==> config.mk <==
export PLATFORM = ihp-sg13g2
export DESIGN_NAME = bram_rd_stream
export DESIGN_NICKNAME = d
export VERILOG_FILES = /design/src/rtl/bram_rd_stream.sv
export SDC_FILE = /design/constraint.sdc
export NUM_CORES = 1
export LEC_CHECK = 0
export BUFFER_PORTS_ARGS = -buffer_cell sg13g2_buf_1
export CAP_MARGIN = 30
export CORE_ASPECT_RATIO = 1.5
export CORE_UTILIZATION = 35
export DETAILED_ROUTE_END_ITERATION = 6
export PLACE_DENSITY = 0.62
export SYNTH_ARGS = -nofsm -noshare
export SYNTH_HDL_FRONTEND = slang
export SYNTH_SLANG_ARGS = --single-unit
==> constraint.sdc <==
create_clock -name clk -period 1.2 [get_ports clk]
set_input_delay 0.18 -clock clk [delete_from_list [all_inputs] [get_ports clk]]
set_output_delay 0.18 -clock clk [all_outputs]
set_load 0.1 [all_outputs]
==> src/rtl/bram_rd_stream.sv <==
// bram_rd_stream
//   Replays a block of `len` words starting at `base` from a one-cycle-latency
//   BRAM read port as a valid/ready stream with full backpressure. Reads are
//   issued only while the 4-entry output FIFO plus in-flight reads has room,
//   so the FIFO can never overflow.
//
// Optional feature macro: BRAM_RD_STREAM_LAST_EN (adds m_last output).
//
// Ports
//   clk       clock (also clocks the RAM port)
//   rst       synchronous reset, active-high
//   start     1-cycle command pulse; ignored while busy
//   base      first word address
//   len       word count, 0..2**G_ADDR
//   busy      command in progress
//   done      1-cycle pulse after the final beat is accepted (or after len=0)
//   ram_addr  registered RAM read address
//   ram_dout  RAM registered read data, valid one cycle after ram_addr
//   m_valid / m_ready / m_data   output stream
//   m_last    (BRAM_RD_STREAM_LAST_EN only) final beat of the command

module bram_rd_stream #(
   parameter int unsigned G_ADDR  = 6,
   parameter int unsigned G_WIDTH = 16
) (
   input  logic               clk,
   input  logic               rst,
   input  logic               start,
   input  logic [G_ADDR-1:0]  base,
   input  logic [G_ADDR:0]    len,
   output logic               busy,
   output logic               done,
   output logic [G_ADDR-1:0]  ram_addr,
   input  logic [G_WIDTH-1:0] ram_dout,
   output logic               m_valid,
   input  logic               m_ready,
   output logic [G_WIDTH-1:0] m_data
`ifdef BRAM_RD_STREAM_LAST_EN
   ,
   output logic               m_last
`endif
);

   localparam logic [1:0] StIdle  = 2'd0;
   localparam logic [1:0] StRun   = 2'd1;
   localparam logic [1:0] StDrain = 2'd2;

   logic [1:0]         state_q, state_d;
   logic [G_ADDR-1:0]  ram_addr_q, ram_addr_d;
   logic [G_ADDR:0]    issue_rem_q, issue_rem_d;  // reads still to issue
   logic [G_ADDR:0]    beat_rem_q, beat_rem_d;    // beats still to hand over
   logic               done_q, done_d;
   // v1: address on the RAM port this cycle; v2: ram_dout holds a wanted word
   logic               v1_q, v1_d, v2_q, v2_d;

   logic [G_WIDTH-1:0] mem_q [4];
   logic [G_WIDTH-1:0] mem_d [4];
   logic [1:0]         wr_ptr_q, wr_ptr_d, rd_ptr_q, rd_ptr_d;
   logic [2:0]         cnt_q, cnt_d;

   logic               push, pop;
   logic [3:0]         occ;

`ifdef BRAM_RD_STREAM_LAST_EN
   logic               l1_q, l1_d, l2_q, l2_d;
   logic [3:0]         last_mem_q, last_mem_d;
`endif

   assign push = v2_q;
   assign pop  = (cnt_q != 3'd0) && m_ready;
   // Words that will occupy the FIFO once every outstanding read lands.
   assign occ  = {1'b0, cnt_q} + {3'b000, v1_q} + {3'b000, v2_q};

   always_comb begin
      state_d     = state_q;
      ram_addr_d  = ram_addr_q;
      issue_rem_d = issue_rem_q;
      beat_rem_d  = beat_rem_q;
      done_d      = 1'b0;
      v1_d        = 1'b0;
      v2_d        = v1_q;
`ifdef BRAM_RD_STREAM_LAST_EN
      l1_d        = 1'b0;
      l2_d        = l1_q;
`endif

      if (pop) begin
         beat_rem_d = beat_rem_q - (G_ADDR+1)'(1);
      end

      case (state_q)
         StIdle: begin
            if (start) begin
               if (len == '0) begin
                  done_d = 1'b1;
               end else begin
                  // First read goes out on the accepting edge.
                  ram_addr_d  = base;
                  v1_d        = 1'b1;
                  issue_rem_d = len - (G_ADDR+1)'(1);
                  beat_rem_d  = len;
                  state_d     = (len == (G_ADDR+1)'(1)) ? StDrain : StRun;
`ifdef BRAM_RD_STREAM_LAST_EN
                  l1_d        = (len == (G_ADDR+1)'(1));
`endif
               end
            end
         end
         StRun: begin
            if (occ < 4'd4) begin
               ram_addr_d  = ram_addr_q + G_ADDR'(1);
               v1_d        = 1'b1;
               issue_rem_d = issue_rem_q - (G_ADDR+1)'(1);
               if (issue_rem_q == (G_ADDR+1)'(1)) begin
                  state_d = StDrain;
`ifdef BRAM_RD_STREAM_LAST_EN
                  l1_d    = 1'b1;
`endif
               end
            end
         end
         StDrain: begin
            if (pop && beat_rem_q == (G_ADDR+1)'(1)) begin
               state_d = StIdle;
               done_d  = 1'b1;
            end
         end
         default: state_d = StIdle;
      endcase
   end

   // Output FIFO; simultaneous push and pop leaves the count unchanged.
   always_comb begin
      mem_d    = mem_q;
      wr_ptr_d = wr_ptr_q;
      rd_ptr_d = rd_ptr_q;
      cnt_d    = cnt_q + {2'b00, push} - {2'b00, pop};
`ifdef BRAM_RD_STREAM_LAST_EN
      last_mem_d = last_mem_q;
`endif
      if (push) begin
         mem_d[wr_ptr_q] = ram_dout;
         wr_ptr_d        = wr_ptr_q + 2'd1;
`ifdef BRAM_RD_STREAM_LAST_EN
         last_mem_d[wr_ptr_q] = l2_q;
`endif
      end
      if (pop) begin
         rd_ptr_d = rd_ptr_q + 2'd1;
      end
   end

   always_ff @(posedge clk) begin
      if (rst) begin
         state_q     <= StIdle;
         ram_addr_q  <= '0;
         issue_rem_q <= '0;
         beat_rem_q  <= '0;
         done_q      <= 1'b0;
         v1_q        <= 1'b0;
         v2_q        <= 1'b0;
         wr_ptr_q    <= 2'd0;
         rd_ptr_q    <= 2'd0;
         cnt_q       <= 3'd0;
         for (int i = 0; i < 4; i++) begin
            mem_q[i] <= '0;
         end
      end else begin
         state_q     <= state_d;
         ram_addr_q  <= ram_addr_d;
         issue_rem_q <= issue_rem_d;
         beat_rem_q  <= beat_rem_d;
         done_q      <= done_d;
         v1_q        <= v1_d;
         v2_q        <= v2_d;
         wr_ptr_q    <= wr_ptr_d;
         rd_ptr_q    <= rd_ptr_d;
         cnt_q       <= cnt_d;
         mem_q       <= mem_d;
      end
   end

`ifdef BRAM_RD_STREAM_LAST_EN
   always_ff @(posedge clk) begin
      if (rst) begin
         l1_q       <= 1'b0;
         l2_q       <= 1'b0;
         last_mem_q <= 4'd0;
      end else begin
         l1_q       <= l1_d;
         l2_q       <= l2_d;
         last_mem_q <= last_mem_d;
      end
   end

   assign m_last = m_valid && last_mem_q[rd_ptr_q];
`endif

   assign busy     = (state_q != StIdle);
   assign done     = done_q;
   assign ram_addr = ram_addr_q;
   assign m_valid  = (cnt_q != 3'd0);
   assign m_data   = mem_q[rd_ptr_q];

endmodule

After elaboration in Yosys (flattened, before gate mapping):

Index checks and enable logic that the tools add are counted.

* flip-flop bits (word level): 96
* word-level logic and storage cells: 83

* $add $sub $neg: 10
* magnitude comparators: 4
* eq/ne operators: 10
* multiplexer cells: 33
* bitwise operators: 2
* reductions and logical operators: 10

Operators by type and width (count)
* bitwise mux 64 bit: 1
* two-way mux 7 bit: 7
* two-way mux 16 bit: 3
* binary-select mux 16 bit (select 2 bit): 1
* demux 16 bit (select 2 bit): 1
* == test 7 x 1 -> 1 bit (second input constant): 3
* subtractor 7 x 1 -> 7 bit (second input constant): 3
* two-way mux 6 bit: 3
* one-hot mux 7 bit (2 select lines): 1
* two-way mux 2 bit: 6
* one-hot mux 6 bit (2 select lines): 1
* inequality test 2 bit (second input constant): 5
* logical NOT 7 bit: 1
* adder 6 x 1 -> 6 bit (second input constant): 1
* greater-or-equal comparator 3 bit (second input constant): 2
* two-way mux 1 bit: 6
* inverter 2 -> 3 bit: 2
* one-hot mux 2 bit (3 select lines): 1
* AND reduction 5 bit: 1
* adder 2 x 1 -> 2 bit (second input constant): 2
* adder 3 x 1 -> 4 bit: 1
* adder 4 x 1 -> 4 bit: 1
* less-than comparator 4 x 3 -> 1 bit (second input constant): 1
* one-hot mux 1 bit (2 select lines): 2
* 10 further kinds: 13

Logic depth before layout (Yosys ltp):

Gate-level depths: netlist (run 1).

* depth in word-level cells: 6
* depth in mapped cells: 9
* depth with buffers taken out: 5

Least setup slack after synthesis (run 1):

OpenSTA, ideal clock, no wires.

* path kind: reg2out
* from: reg rd_ptr_q[1]
* to: out m_data[10]
* arrival: 1.198 ns
* data required time: 1.020 ns
* setup slack: -0.178 ns
* stages on the path, launching flop included: 4
* path buffers: 2
* cell sequence: dfrbpq_1 buf_1 buf_2 mux4_1

* cells in the longest elaborated chain, start to end: 4

RTL lines
* from (decl): RTL line 58 `logic [1:0] wr_ptr_q, wr_ptr_d, rd_ptr_q, rd_ptr_d;`
* from (signal assigned): RTL line 177 `rd_ptr_q <= rd_ptr_d;`
* inverter 2 -> 3 bit (implied by the code): RTL line 203 `assign m_data = mem_q[rd_ptr_q];`
* binary-select mux 16 bit (select 2 bit): RTL line 203
* two-way mux 16 bit (implied by the code) (2 in a row): RTL line 203
* to (decl): RTL line 37 `output logic [G_WIDTH-1:0] m_data`

Every way passes these cells. The select of a mux whose other input is x is not followed.

Final worst setup path (run 1):

* from: reg rd_ptr_q[1]
* to: out m_data[13]

Same word-level chain as after synthesis.

==> impl_metrics.env, run 1 <==
export IMPL_status="complete, but fails checks"
export IMPL_failed_checks="max-fanout violations"
export IMPL_clk_latency_ps=300
export IMPL_grt_overflow=0
export IMPL_synth_top_area_frac=0.509
export IMPL_dp_slack_ps=20.9
export IMPL_critical_path_class="reg2out"
export IMPL_place_area_um2=10900
export IMPL_drt_wirelength_per_cell_um=23.6
export IMPL_postRouteAntennaNets=0
export IMPL_yosysWarnings=1
export IMPL_grt_antenna_before_repair=0
export IMPL_cp_top_family="multiplexers"
export IMPL_grt_max_degree=17
export IMPL_detail_route_first_pass_iterations=4
export IMPL_finalClockSkew_ps=8.42
export IMPL_vias=4232
export IMPL_gp_congestion=0.562
export IMPL_setup_viol=0
export IMPL_tightest_slew_ps=434
export IMPL_die_x_um=168
export IMPL_synthFlopType="dfrbpq_1"
export IMPL_slew_viol_final=0
export IMPL_grtUsageTotal=0.0645
export IMPL_taps=0
export IMPL_rsz0062_at_grt="yes"
export IMPL_die_area_um2=39200
export IMPL_finalInstanceArea_um2=11900
export IMPL_setup_ws_ps=3.86
export IMPL_setup_worst_path_end_class="primary output"
export IMPL_initial_core_util=0.356
export IMPL_fin_util=0.459
export IMPL_syn_inst=550
export IMPL_ys_ff_latch=96
export IMPL_grt_pass1_wl_um=28900
export IMPL_synth_cell_types=34
export IMPL_slowest_stage="mux4_1"
export IMPL_p_leak_nw=947
export IMPL_synth_avg_cell_area_um2=16.8
export IMPL_dp_hpwl_um=14100
export IMPL_grt_pass1_vias=4346
export IMPL_path_clk_slew_ps=30
export IMPL_clk_path_buf_depth=2
export IMPL_coreArea_um2=25900
export IMPL_crit_path_max_fanout=8
export IMPL_row_count=52
export IMPL_powerDensity_nw_per_um2=804
export IMPL_cts_inserted_buffers=17
export IMPL_cts_root_buf="buf_8"
export IMPL_diodes=0
export IMPL_cts_tree="built"
export IMPL_netlist_area_um2=9240
export IMPL_irDropWorstVdd_v=0.00898
export IMPL_vias_per_cell=5.55
export IMPL_max_slew_margin_rel=0.827
export IMPL_yosysTopAreaCell="dfrbpq_1"
export IMPL_hold_path_class="in2reg"
export IMPL_critPathMaxStageDelay_ps=250
export IMPL_h_tree_depth=4
export IMPL_drc=0
export IMPL_nNetsFinal=782
export IMPL_crit_buf_inv=2
export IMPL_crit_required_ps=1020
export IMPL_startpoint_type="flip-flop"
export IMPL_die_y_um=234
export IMPL_fin_total_pwr_mw=9.56
export IMPL_synth_commonest_cells="nand2_1, dfrbpq_1, a21oi_1, buf_1, o21ai_1"
export IMPL_fmax_mhz=836
export IMPL_ys_seq_area_frac=0.509
export IMPL_drv_cap=0
export IMPL_timing_hold_violations_final=0
export IMPL_critical_path_arrival_ps=1020
export IMPL_drive_gt1_frac=0.125
export IMPL_cts_num_sinks=96
export IMPL_area_growth_syn_to_layout_pct=28.8
export IMPL_finalCritPeriodShare=0.997
export IMPL_pin_count=58
export IMPL_holdBufCountCts=0
export IMPL_path_cells="buf_8 -> mux4_1 -> buf_8"
export IMPL_wirelength_um=18000
export IMPL_drv_fanout=1
export IMPL_period_needed_ps=1200
export IMPL_drtIter0Drc=193
export IMPL_synth_area_top_cells="dfrbpq_1, nand2_1, a21oi_1"
export IMPL_post_synth_top_count_cell="nand2_1"
export IMPL_cpMostUsedCell="buf_8"
export IMPL_io_buffer_count=57
cells in the final DEF, fill, tap and decap left out, types with 2 or more instances in the layout:
master / instances
nand2_1: 145
tiehi: 96
buf_1: 91
dfrbpq_1: 88
a21oi_1: 82
buf_8: 30
o21ai_1: 26
nor2_1: 21
buf_2: 20
buf_16: 18
mux4_1: 16
inv_1: 12
a21oi_2: 11
nor3_1: 10
xnor2_1: 10
nand2b_1: 9
nor2b_1: 8
or2_1: 8
dfrbpq_2: 8
nand3_1: 7
a21o_1: 7
a22oi_1: 6
nor4_1: 5
nor2_2: 4
xor2_1: 4
and2_1: 3
nand4_1: 3
or3_1: 2
and3_1: 2
mux2_1: 2
or4_1: 2
cell type report:
class	count	area [um^2]
fill	1544	14000
tie	96	697
multi-input combinational	398	4040
sequential	96	4720
timing repair buffer	128	1520
inverter	12	65.3
clock buffer	32	858
where the power goes:
group,switching (mW),internal [mW]
combinational,0.932,0.742
sequential,0.143,4.62
clock,0.995,2.13
path summary, 6_finish.rpt:
kind                            slack [ps]              to         from  cells past startpoint
worst min register to register         290            push         v1_q                      1
worst min-delay path                    90       mem_q[20]  ram_dout[4]                      3
worst max register to register         100  issue_rem_q[6]   state_q[1]                      7
worst max-delay path                     4      m_data[13]  rd_ptr_q[1]                      3
routing by layer:
layer,up-vias,wire [um],GRT usage
Metal2,1885,10400,0.180
Metal1,2273,-,-
Metal3,74,7120,0.0884
Metal5,-,0,0
Metal4,0,472,0.00105
cells by family after synthesis:
logic type                count (synthesis)  share of synthesized area
and+or+nand+nor                         234                      0.205
AOI/OAI and AO/OA                       132                      0.140
DFF                                      96                      0.509
buffers and inverters                    55                     0.0536
muxes                                    18                     0.0699
xor gates and xnor gates                 14                     0.0220
other                                     1                   0.000786
worst min-delay path: stages:
cell,delay [ps]
buf_1,80
nand2_1,40
a21oi_1,50
timing repair:
action                     CTS  global route
pin swaps                    0             1
cloned                       0             0
gates resized for setup     12             5
setup buffers                0             4
setup endpoints to repair   16            19
per-stage QoR:
stage	instances	setup TNS [ps]	hold WS [ps]
after global routing	762	-653	58.6
after global placement	726	0	279
after detailed placement	726	0	279
after floorplan	645	-101	261
final	762	0	88.2
after CTS	758	-21.2	68.0
sequential cells by signal, indices dropped and copies added, names as in the netlist:
register and cells:
cnt_q 3, state_q 2, ram_addr 6, rd_ptr_q 2, beat_rem_q 7, mem_q 64
done 1, issue_rem_q 7, wr_ptr_q 2, push 1, v1_q 1
Note: power is estimated with default switching activity, not from simulation.
==> run 2, diff against run 1 <==
- ABC_AREA: unset -> 1
==> run 2 against run 1 <==
  * The flow finishes with violations (max-fanout violations, negative setup slack)
  * Combinational power increased by 140%
  * Largest cell class unchanged
  * Area after synthesis increased by 0.81%
  * Critical endpoint is now m_data[1]
  * First-iteration DRC count decreased by 1.6%
  * Global-route usage about the same
  * Worst setup slack got worse by 79 ps
  * Register-to-register slack improved by 30 ps
  * Non-clock buffer count increased by 10
  * Count of clock-buffer cells in the layout unchanged
  * Highest routed layer unchanged
  * Hold slack got worse by 14 ps
  * Final area increased by 4.7%
==> impl_metrics.env, run 2 <==
export IMPL_crit_path_max_fanout=8
export IMPL_pwr_share_seq=0.427
export IMPL_drive_gt1_frac=0.157
export IMPL_postRouteAntennaNets=0
export IMPL_reg2regPathDepth=11
export IMPL_fillers=1572
export IMPL_drc=0
export IMPL_ys_seq_area_frac=0.505
export IMPL_period_needed_ps=1270
export IMPL_nNetsFinal=899
export IMPL_startpoint_type="flip-flop"
export IMPL_grt_overflow=0
export IMPL_cts_num_sinks=96
export IMPL_power_switching_mw=3.85
export IMPL_dp_slack_ps=57.6
export IMPL_pin_count=58
export IMPL_fmax_mhz=784
export IMPL_synth_commonest_cells="a21oi_1, dfrbpq_1, inv_1, o21ai_1, nand2_1"
export IMPL_setup_worst_path_end_class="primary output"
export IMPL_grt_pass1_vias=4717
export IMPL_setup_viol=15
export IMPL_finalClockSkew_ps=8.13
export IMPL_synth_top_area_frac=0.505
export IMPL_gp_congestion=0.484
export IMPL_wirelength_um=17900
export IMPL_fin_util=0.478
export IMPL_powerDensity_nw_per_um2=1000
export IMPL_cts_root_buf="buf_8"
export IMPL_vias_per_cell=5.29
export IMPL_post_synth_top_count_cell="a21oi_1"
export IMPL_die_area_um2=39500
export IMPL_clk_latency_ps=300
export IMPL_synthFlopType="dfrbpq_1"
export IMPL_synth_cell_types=27
export IMPL_drv_cap=0
export IMPL_grt_pass1_wl_um=29000
export IMPL_crit_required_ps=1020
export IMPL_yosysWarnings=1
export IMPL_max_slew_margin_rel=0.827
export IMPL_die_y_um=235
export IMPL_clk_path_buf_depth=2
export IMPL_p_leak_nw=920
export IMPL_cts_inserted_buffers=17
export IMPL_most_common_layout_cells="buf_1, a21oi_1, tiehi, inv_1, dfrbpq_1"
export IMPL_syn_inst=654
export IMPL_grtUsageTotal=0.0643
export IMPL_failed_checks="max-fanout violations, negative setup slack"
export IMPL_hold_depth=3
export IMPL_comb_power_share=0.321
export IMPL_grt_max_degree=17
export IMPL_irDropWorstVdd_v=0.0239
export IMPL_cts_tree="built"
export IMPL_drt_wirelength_per_cell_um=20.4
export IMPL_grt_antenna_before_repair=0
export IMPL_drv_fanout=1
export IMPL_place_area_um2=11100
export IMPL_die_x_um=168
export IMPL_timing_hold_violations_final=0
export IMPL_coreArea_um2=26000
export IMPL_dp_hpwl_um=13900
export IMPL_finalCritPeriodShare=1.06
export IMPL_setup_ws_ps=-74.7
export IMPL_detail_route_first_pass_iterations=4
export IMPL_row_count=52
export IMPL_critical_path_arrival_ps=1090
export IMPL_yosysTopAreaCell="dfrbpq_1"
export IMPL_p_int_mw=8.62
export IMPL_largest_reg_flops=64
export IMPL_layout_commonest_cell="buf_1"
export IMPL_status="complete, but fails checks"
export IMPL_io_buffer_count=57
export IMPL_taps=0
export IMPL_synth_avg_cell_area_um2=14.2
export IMPL_netSwitchingFraction=0.309
export IMPL_top_regs="mem_q (64), beat_rem_q (7), issue_rem_q (7)"
export IMPL_rsz0062_at_grt="yes"
export IMPL_tightest_slew_ps=435
export IMPL_path_clk_slew_ps=30
export IMPL_area_growth_syn_to_layout_pct=33.8
export IMPL_netlist_area_um2=9310
export IMPL_vias=4647
export IMPL_top_register="mem_q"
export IMPL_ys_ff_latch=96
export IMPL_diodes=0
export IMPL_hold_path_class="in2reg"
export IMPL_slew_viol_final=0
export IMPL_p_clk_frac=0.252
export IMPL_critical_path_class="reg2out"
export IMPL_initial_core_util=0.358
export IMPL_h_tree_depth=4
export IMPL_route_metal3_wl_um=7100
export IMPL_drtIter0Drc=190
export IMPL_synth_area_top_cells="dfrbpq_1, a21oi_1, o21ai_1"
export IMPL_finalInstanceArea_um2=12500
export IMPL_fin_total_pwr_mw=12.5
export IMPL_wl_metal2_um=10700
export IMPL_route_metal4_wl_um=121
-- run 2: changes by cell type after synthesis, moves of 5 or more --
cell / previous run / this run
inv_1: 12 / 94
o21ai_1: 26 / 90
nand2_1: 145 / 84
a21oi_1: 82 / 127
nand3_1: 7 / 24
mux4_1: 16 / 0
nor2_1: 21 / 33
a21oi_2: 11 / 1
a22oi_1: 6 / 16
or2_1: 9 / 0
a21o_1: 7 / 0
nand2_2: 0 / 5
nor4_1: 5 / 0
-- run 2: per-stage QoR --
step                cells  hold slack, ps  TNS (ps)
floorplan             749             260      -412
global placement      840             276         0
detailed placement    840             277         0
CTS                   875            52.6      -821
global route          879            49.0     -1740
finish                879            73.7      -587
-- run 2: cell families after synthesis --
kind of cell,Yosys count,synth area share
buffers and inverters,139,0.0984
XOR/XNOR,8,0.0125
AO/OA/AOI/OAI,234,0.232
AND/OR/NAND/NOR,176,0.152
other,1,0.000779
flip-flops,96,0.505
-- run 2: metal layers --
layer / track usage / part of all wire / up-vias
Metal1: - / - / 2568
Metal2: 0.174 / 0.60 / 2046
Metal3: 0.0926 / 0.40 / 33
Metal4: 0 / 0.0068 / 0
Metal5: 0 / 0 / -
-- run 2: final timing paths --
| kind | start | to | slack [ps] |
|---|---|---|---|
| setup / recovery | rd_ptr_q[0] | m_data[1] | -70 |
| hold / removal | base[0] | ram_addr[0] | 70 |
| setup reg to reg | cnt_q[0] | ram_addr[0] | 130 |
| hold reg to reg | mem_q[58] | mem_q[58] | 290 |
-- run 2: power by group through the flow --
stage | registers, mW | clock network, mW | logic [mW]
final | 5.33 | 3.15 | 4.00
after floorplan | 5.60 | 0 | 2.59
after global routing | 5.38 | 3.36 | 4.34
after CTS | 5.33 | 3.22 | 3.87
after global placement | 5.36 | 0 | 3.67
after detailed placement | 5.36 | 0 | 3.69
-- run 2: repair_timing --
| item | CTS | global route |
|---|---|---|
| resized for setup | 34 | 28 |
| pin swaps | 14 | 15 |
| hold buffers | 0 | 0 |
| setup buffers | 3 | 5 |
| setup endpoints to repair | 16 | 25 |
-- run 2: final cells by class --
type	instances	area, um^2	share of cell area
tie	96	697	0.0559
multi-input combinational	418	3900	0.313
clock buffer	32	858	0.0689
timing repair buffer	138	1710	0.137
sequential	96	4710	0.378
inverter	99	579	0.0465
-- run 2: worst max-delay path: stages (launching register included) --
cell	delay, ps
dfrbpq_2	250
buf_8	110
buf_16	70
a21oi_2	50
a22oi_1	160
buf_8	160
==> run 3, diff against run 2 <==
--- a/config.mk
+++ b/config.mk
@@ -17 +17,2 @@
 export SYNTH_SLANG_ARGS = --single-unit
+export TNS_END_PERCENT = 10
==> constraint.sdc (replaced) <==
create_clock -name clk -period 1.2 [get_ports clk]
set_input_delay 0.24 -clock clk [delete_from_list [all_inputs] [get_ports clk]]
set_output_delay 0.24 -clock clk [all_outputs]
set_load 0.1 [all_outputs]
==> run 3 against run 2 <==
  * The run still ends with max-fanout violations, negative setup slack unresolved
  * Routed wire length is 1.4% lower
  * Global-route usage is 0.19 points lower
  * Worst setup slack worse by 49 ps
  * Critical path depth stayed put
  * Cell count is 2.0% lower
  * Power is 3.8% lower
  * Flip-flop and latch count stayed put
  * Clock skew is 2.8 ps lower
  * Largest cell class unchanged
==> impl_metrics.env, run 3 (synthesized netlist as in run 2, its figures left out) <==
export IMPL_rsz0062_at_grt="yes"
export IMPL_cts_inserted_buffers=17
export IMPL_comb_power_share=0.313
export IMPL_tightest_slew_ps=373
export IMPL_grt_max_degree=17
export IMPL_taps=0
export IMPL_wirelength_um=17700
export IMPL_failed_checks="max-fanout violations, negative setup slack"
export IMPL_fin_hold_ws_ps=131
export IMPL_vias_per_cell=5.29
export IMPL_fmax_mhz=756
export IMPL_h_tree_depth=4
export IMPL_cts_tree="built"
export IMPL_cts_root_buf="buf_8"
export IMPL_area_growth_syn_to_layout_pct=27.9
export IMPL_gp_congestion=0.475
export IMPL_power_switching_mw=3.71
export IMPL_hold_path_class="in2reg"
export IMPL_initial_core_util=0.358
export IMPL_postRouteAntennaNets=0
export IMPL_drv_cap=0
export IMPL_die_area_um2=39500
export IMPL_powerDensity_nw_per_um2=1010
export IMPL_p_int_mw=8.28
export IMPL_pin_count=58
export IMPL_top_register="mem_q"
export IMPL_setup_viol=16
export IMPL_irDropWorstVdd_v=0.0161
export IMPL_p_leak_nw=945
export IMPL_grt_pass1_vias=4457
export IMPL_nNetsFinal=896
export IMPL_crit_path_max_fanout=8
export IMPL_finalClockSkew_ps=5.34
export IMPL_drtIter0Drc=150
export IMPL_path_clk_slew_ps=30
export IMPL_drc=0
export IMPL_setup_worst_path_end_class="primary output"
export IMPL_coreArea_um2=26000
export IMPL_clk_path_buf_depth=2
export IMPL_grtUsageTotal=0.0624
export IMPL_clk_latency_ps=300
export IMPL_pwr_share_seq=0.441
export IMPL_slew_viol_final=0
export IMPL_p_clk_frac=0.246
export IMPL_startpoint_type="flip-flop"
export IMPL_reg2regPathDepth=4
export IMPL_top_regs="mem_q (64), beat_rem_q (7), issue_rem_q (7)"
export IMPL_netSwitchingFraction=0.309
export IMPL_die_x_um=168
export IMPL_finalCritPeriodShare=1.10
export IMPL_crit_required_ps=960
export IMPL_detail_route_first_pass_iterations=4
export IMPL_hold_depth=3
export IMPL_setup_ws_ps=-124
export IMPL_grt_pass1_wl_um=27900
export IMPL_max_slew_margin_rel=0.851
export IMPL_status="complete, but fails checks"
export IMPL_timing_hold_violations_final=0
export IMPL_holdBufCountCts=0
export IMPL_io_buffer_count=57
export IMPL_die_y_um=235
export IMPL_period_needed_ps=1320
export IMPL_place_area_um2=11100
export IMPL_vias=4551
export IMPL_layout_commonest_cell="a21oi_1"
export IMPL_cts_num_sinks=96
export IMPL_path_cells="inv_4 -> buf_4 -> nand2_1 -> a22oi_1 -> buf_8"
export IMPL_most_common_layout_cells="a21oi_1, tiehi, dfrbpq_1, inv_1, o21ai_1"
export IMPL_finalInstanceArea_um2=11900
export IMPL_dp_hpwl_um=13900
export IMPL_fillers=1599
export IMPL_setup_tns_ps=-1630
export IMPL_grt_overflow=0
export IMPL_critical_path_class="reg2out"
export IMPL_critical_path_arrival_ps=1080
export IMPL_critPathMaxStageDelay_ps=230
export IMPL_row_count=52
export IMPL_slowest_stage="dfrbpq_2"
export IMPL_drt_wirelength_per_cell_um=20.5
export IMPL_diodes=0
export IMPL_drv_fanout=1
export IMPL_largest_reg_flops=64
export IMPL_drive_gt1_frac=0.120
export IMPL_fin_total_pwr_mw=12.0
export IMPL_grt_antenna_before_repair=0
run 3: changes by cell type in the layout (fill, tap and decap cells not counted), sizes merged:
cell,before,now
buf,170,152
run 3: path summary, 6_finish.rpt:
kind | startpoint | to | slack, ps
setup / recovery | rd_ptr_q[0] | m_data[3] | -120
hold / removal | base[0] | ram_addr[0] | 130
setup reg to reg | push | mem_q[57] | 130
hold reg to reg | mem_q[56] | mem_q[56] | 290
run 3: worst max-delay path: cells and delay by family (launching register included):
family                 cells  cell delay (ps)
AOI/OAI and AO/OA          1              140
and+or+nand+nor            1               50
buffers and inverters      3              360
DFF                        1              230
run 3: metrics by stage:
stage / setup WS [ps] / utilization / instances
final: -124 / 0.457 / 861
after global routing: -223 / 0.457 / 861
after CTS: -171 / 0.454 / 859
after detailed placement: 29.9 / 0.424 / 842
after global placement: 49.5 / 0.424 / 842
after floorplan: -170 / - / 749
run 3: layout make-up:
cell class / count / area (um^2) / share of cell area
Sequential cell: 96 / 4700 / 0.395
Multi-Input combinational cell: 418 / 3710 / 0.311
Timing Repair Buffer: 135 / 1490 / 0.125
Clock buffer: 17 / 749 / 0.0629
Tie cell: 96 / 697 / 0.0585
Inverter: 99 / 561 / 0.0471
run 3: routing by layer:
metal | GRT usage | up-vias | wire [um]
Metal1 | - | 2541 | -
Metal2 | 0.174 | 1934 | 10600
Metal3 | 0.0863 | 74 | 6790
Metal4 | 0 | 2 | 286
Metal5 | 0 | - | 2
run 3: what timing repair did:
| action | 4_1_cts | 5_1_grt |
|---|---|---|
| pin swaps | 4 | 7 |
| endpoints found under the hold margin | 0 | 0 |
| setup buffers | 0 | 2 |
| cloned | 0 | 0 |
| setup endpoints to repair | 16 | 24 |
| gates resized for setup | 9 | 13 |
run 3: power by group through the flow:
stage	sequential, mW	combinational [mW]	clock (mW)
3_5_place_dp	5.33	3.69	0
4_1_cts	5.29	3.72	3.03
5_1_grt	5.34	4.05	3.16
6_report	5.29	3.76	2.95
3_3_place_gp	5.33	3.68	0
2_1_floorplan	5.58	2.40	0
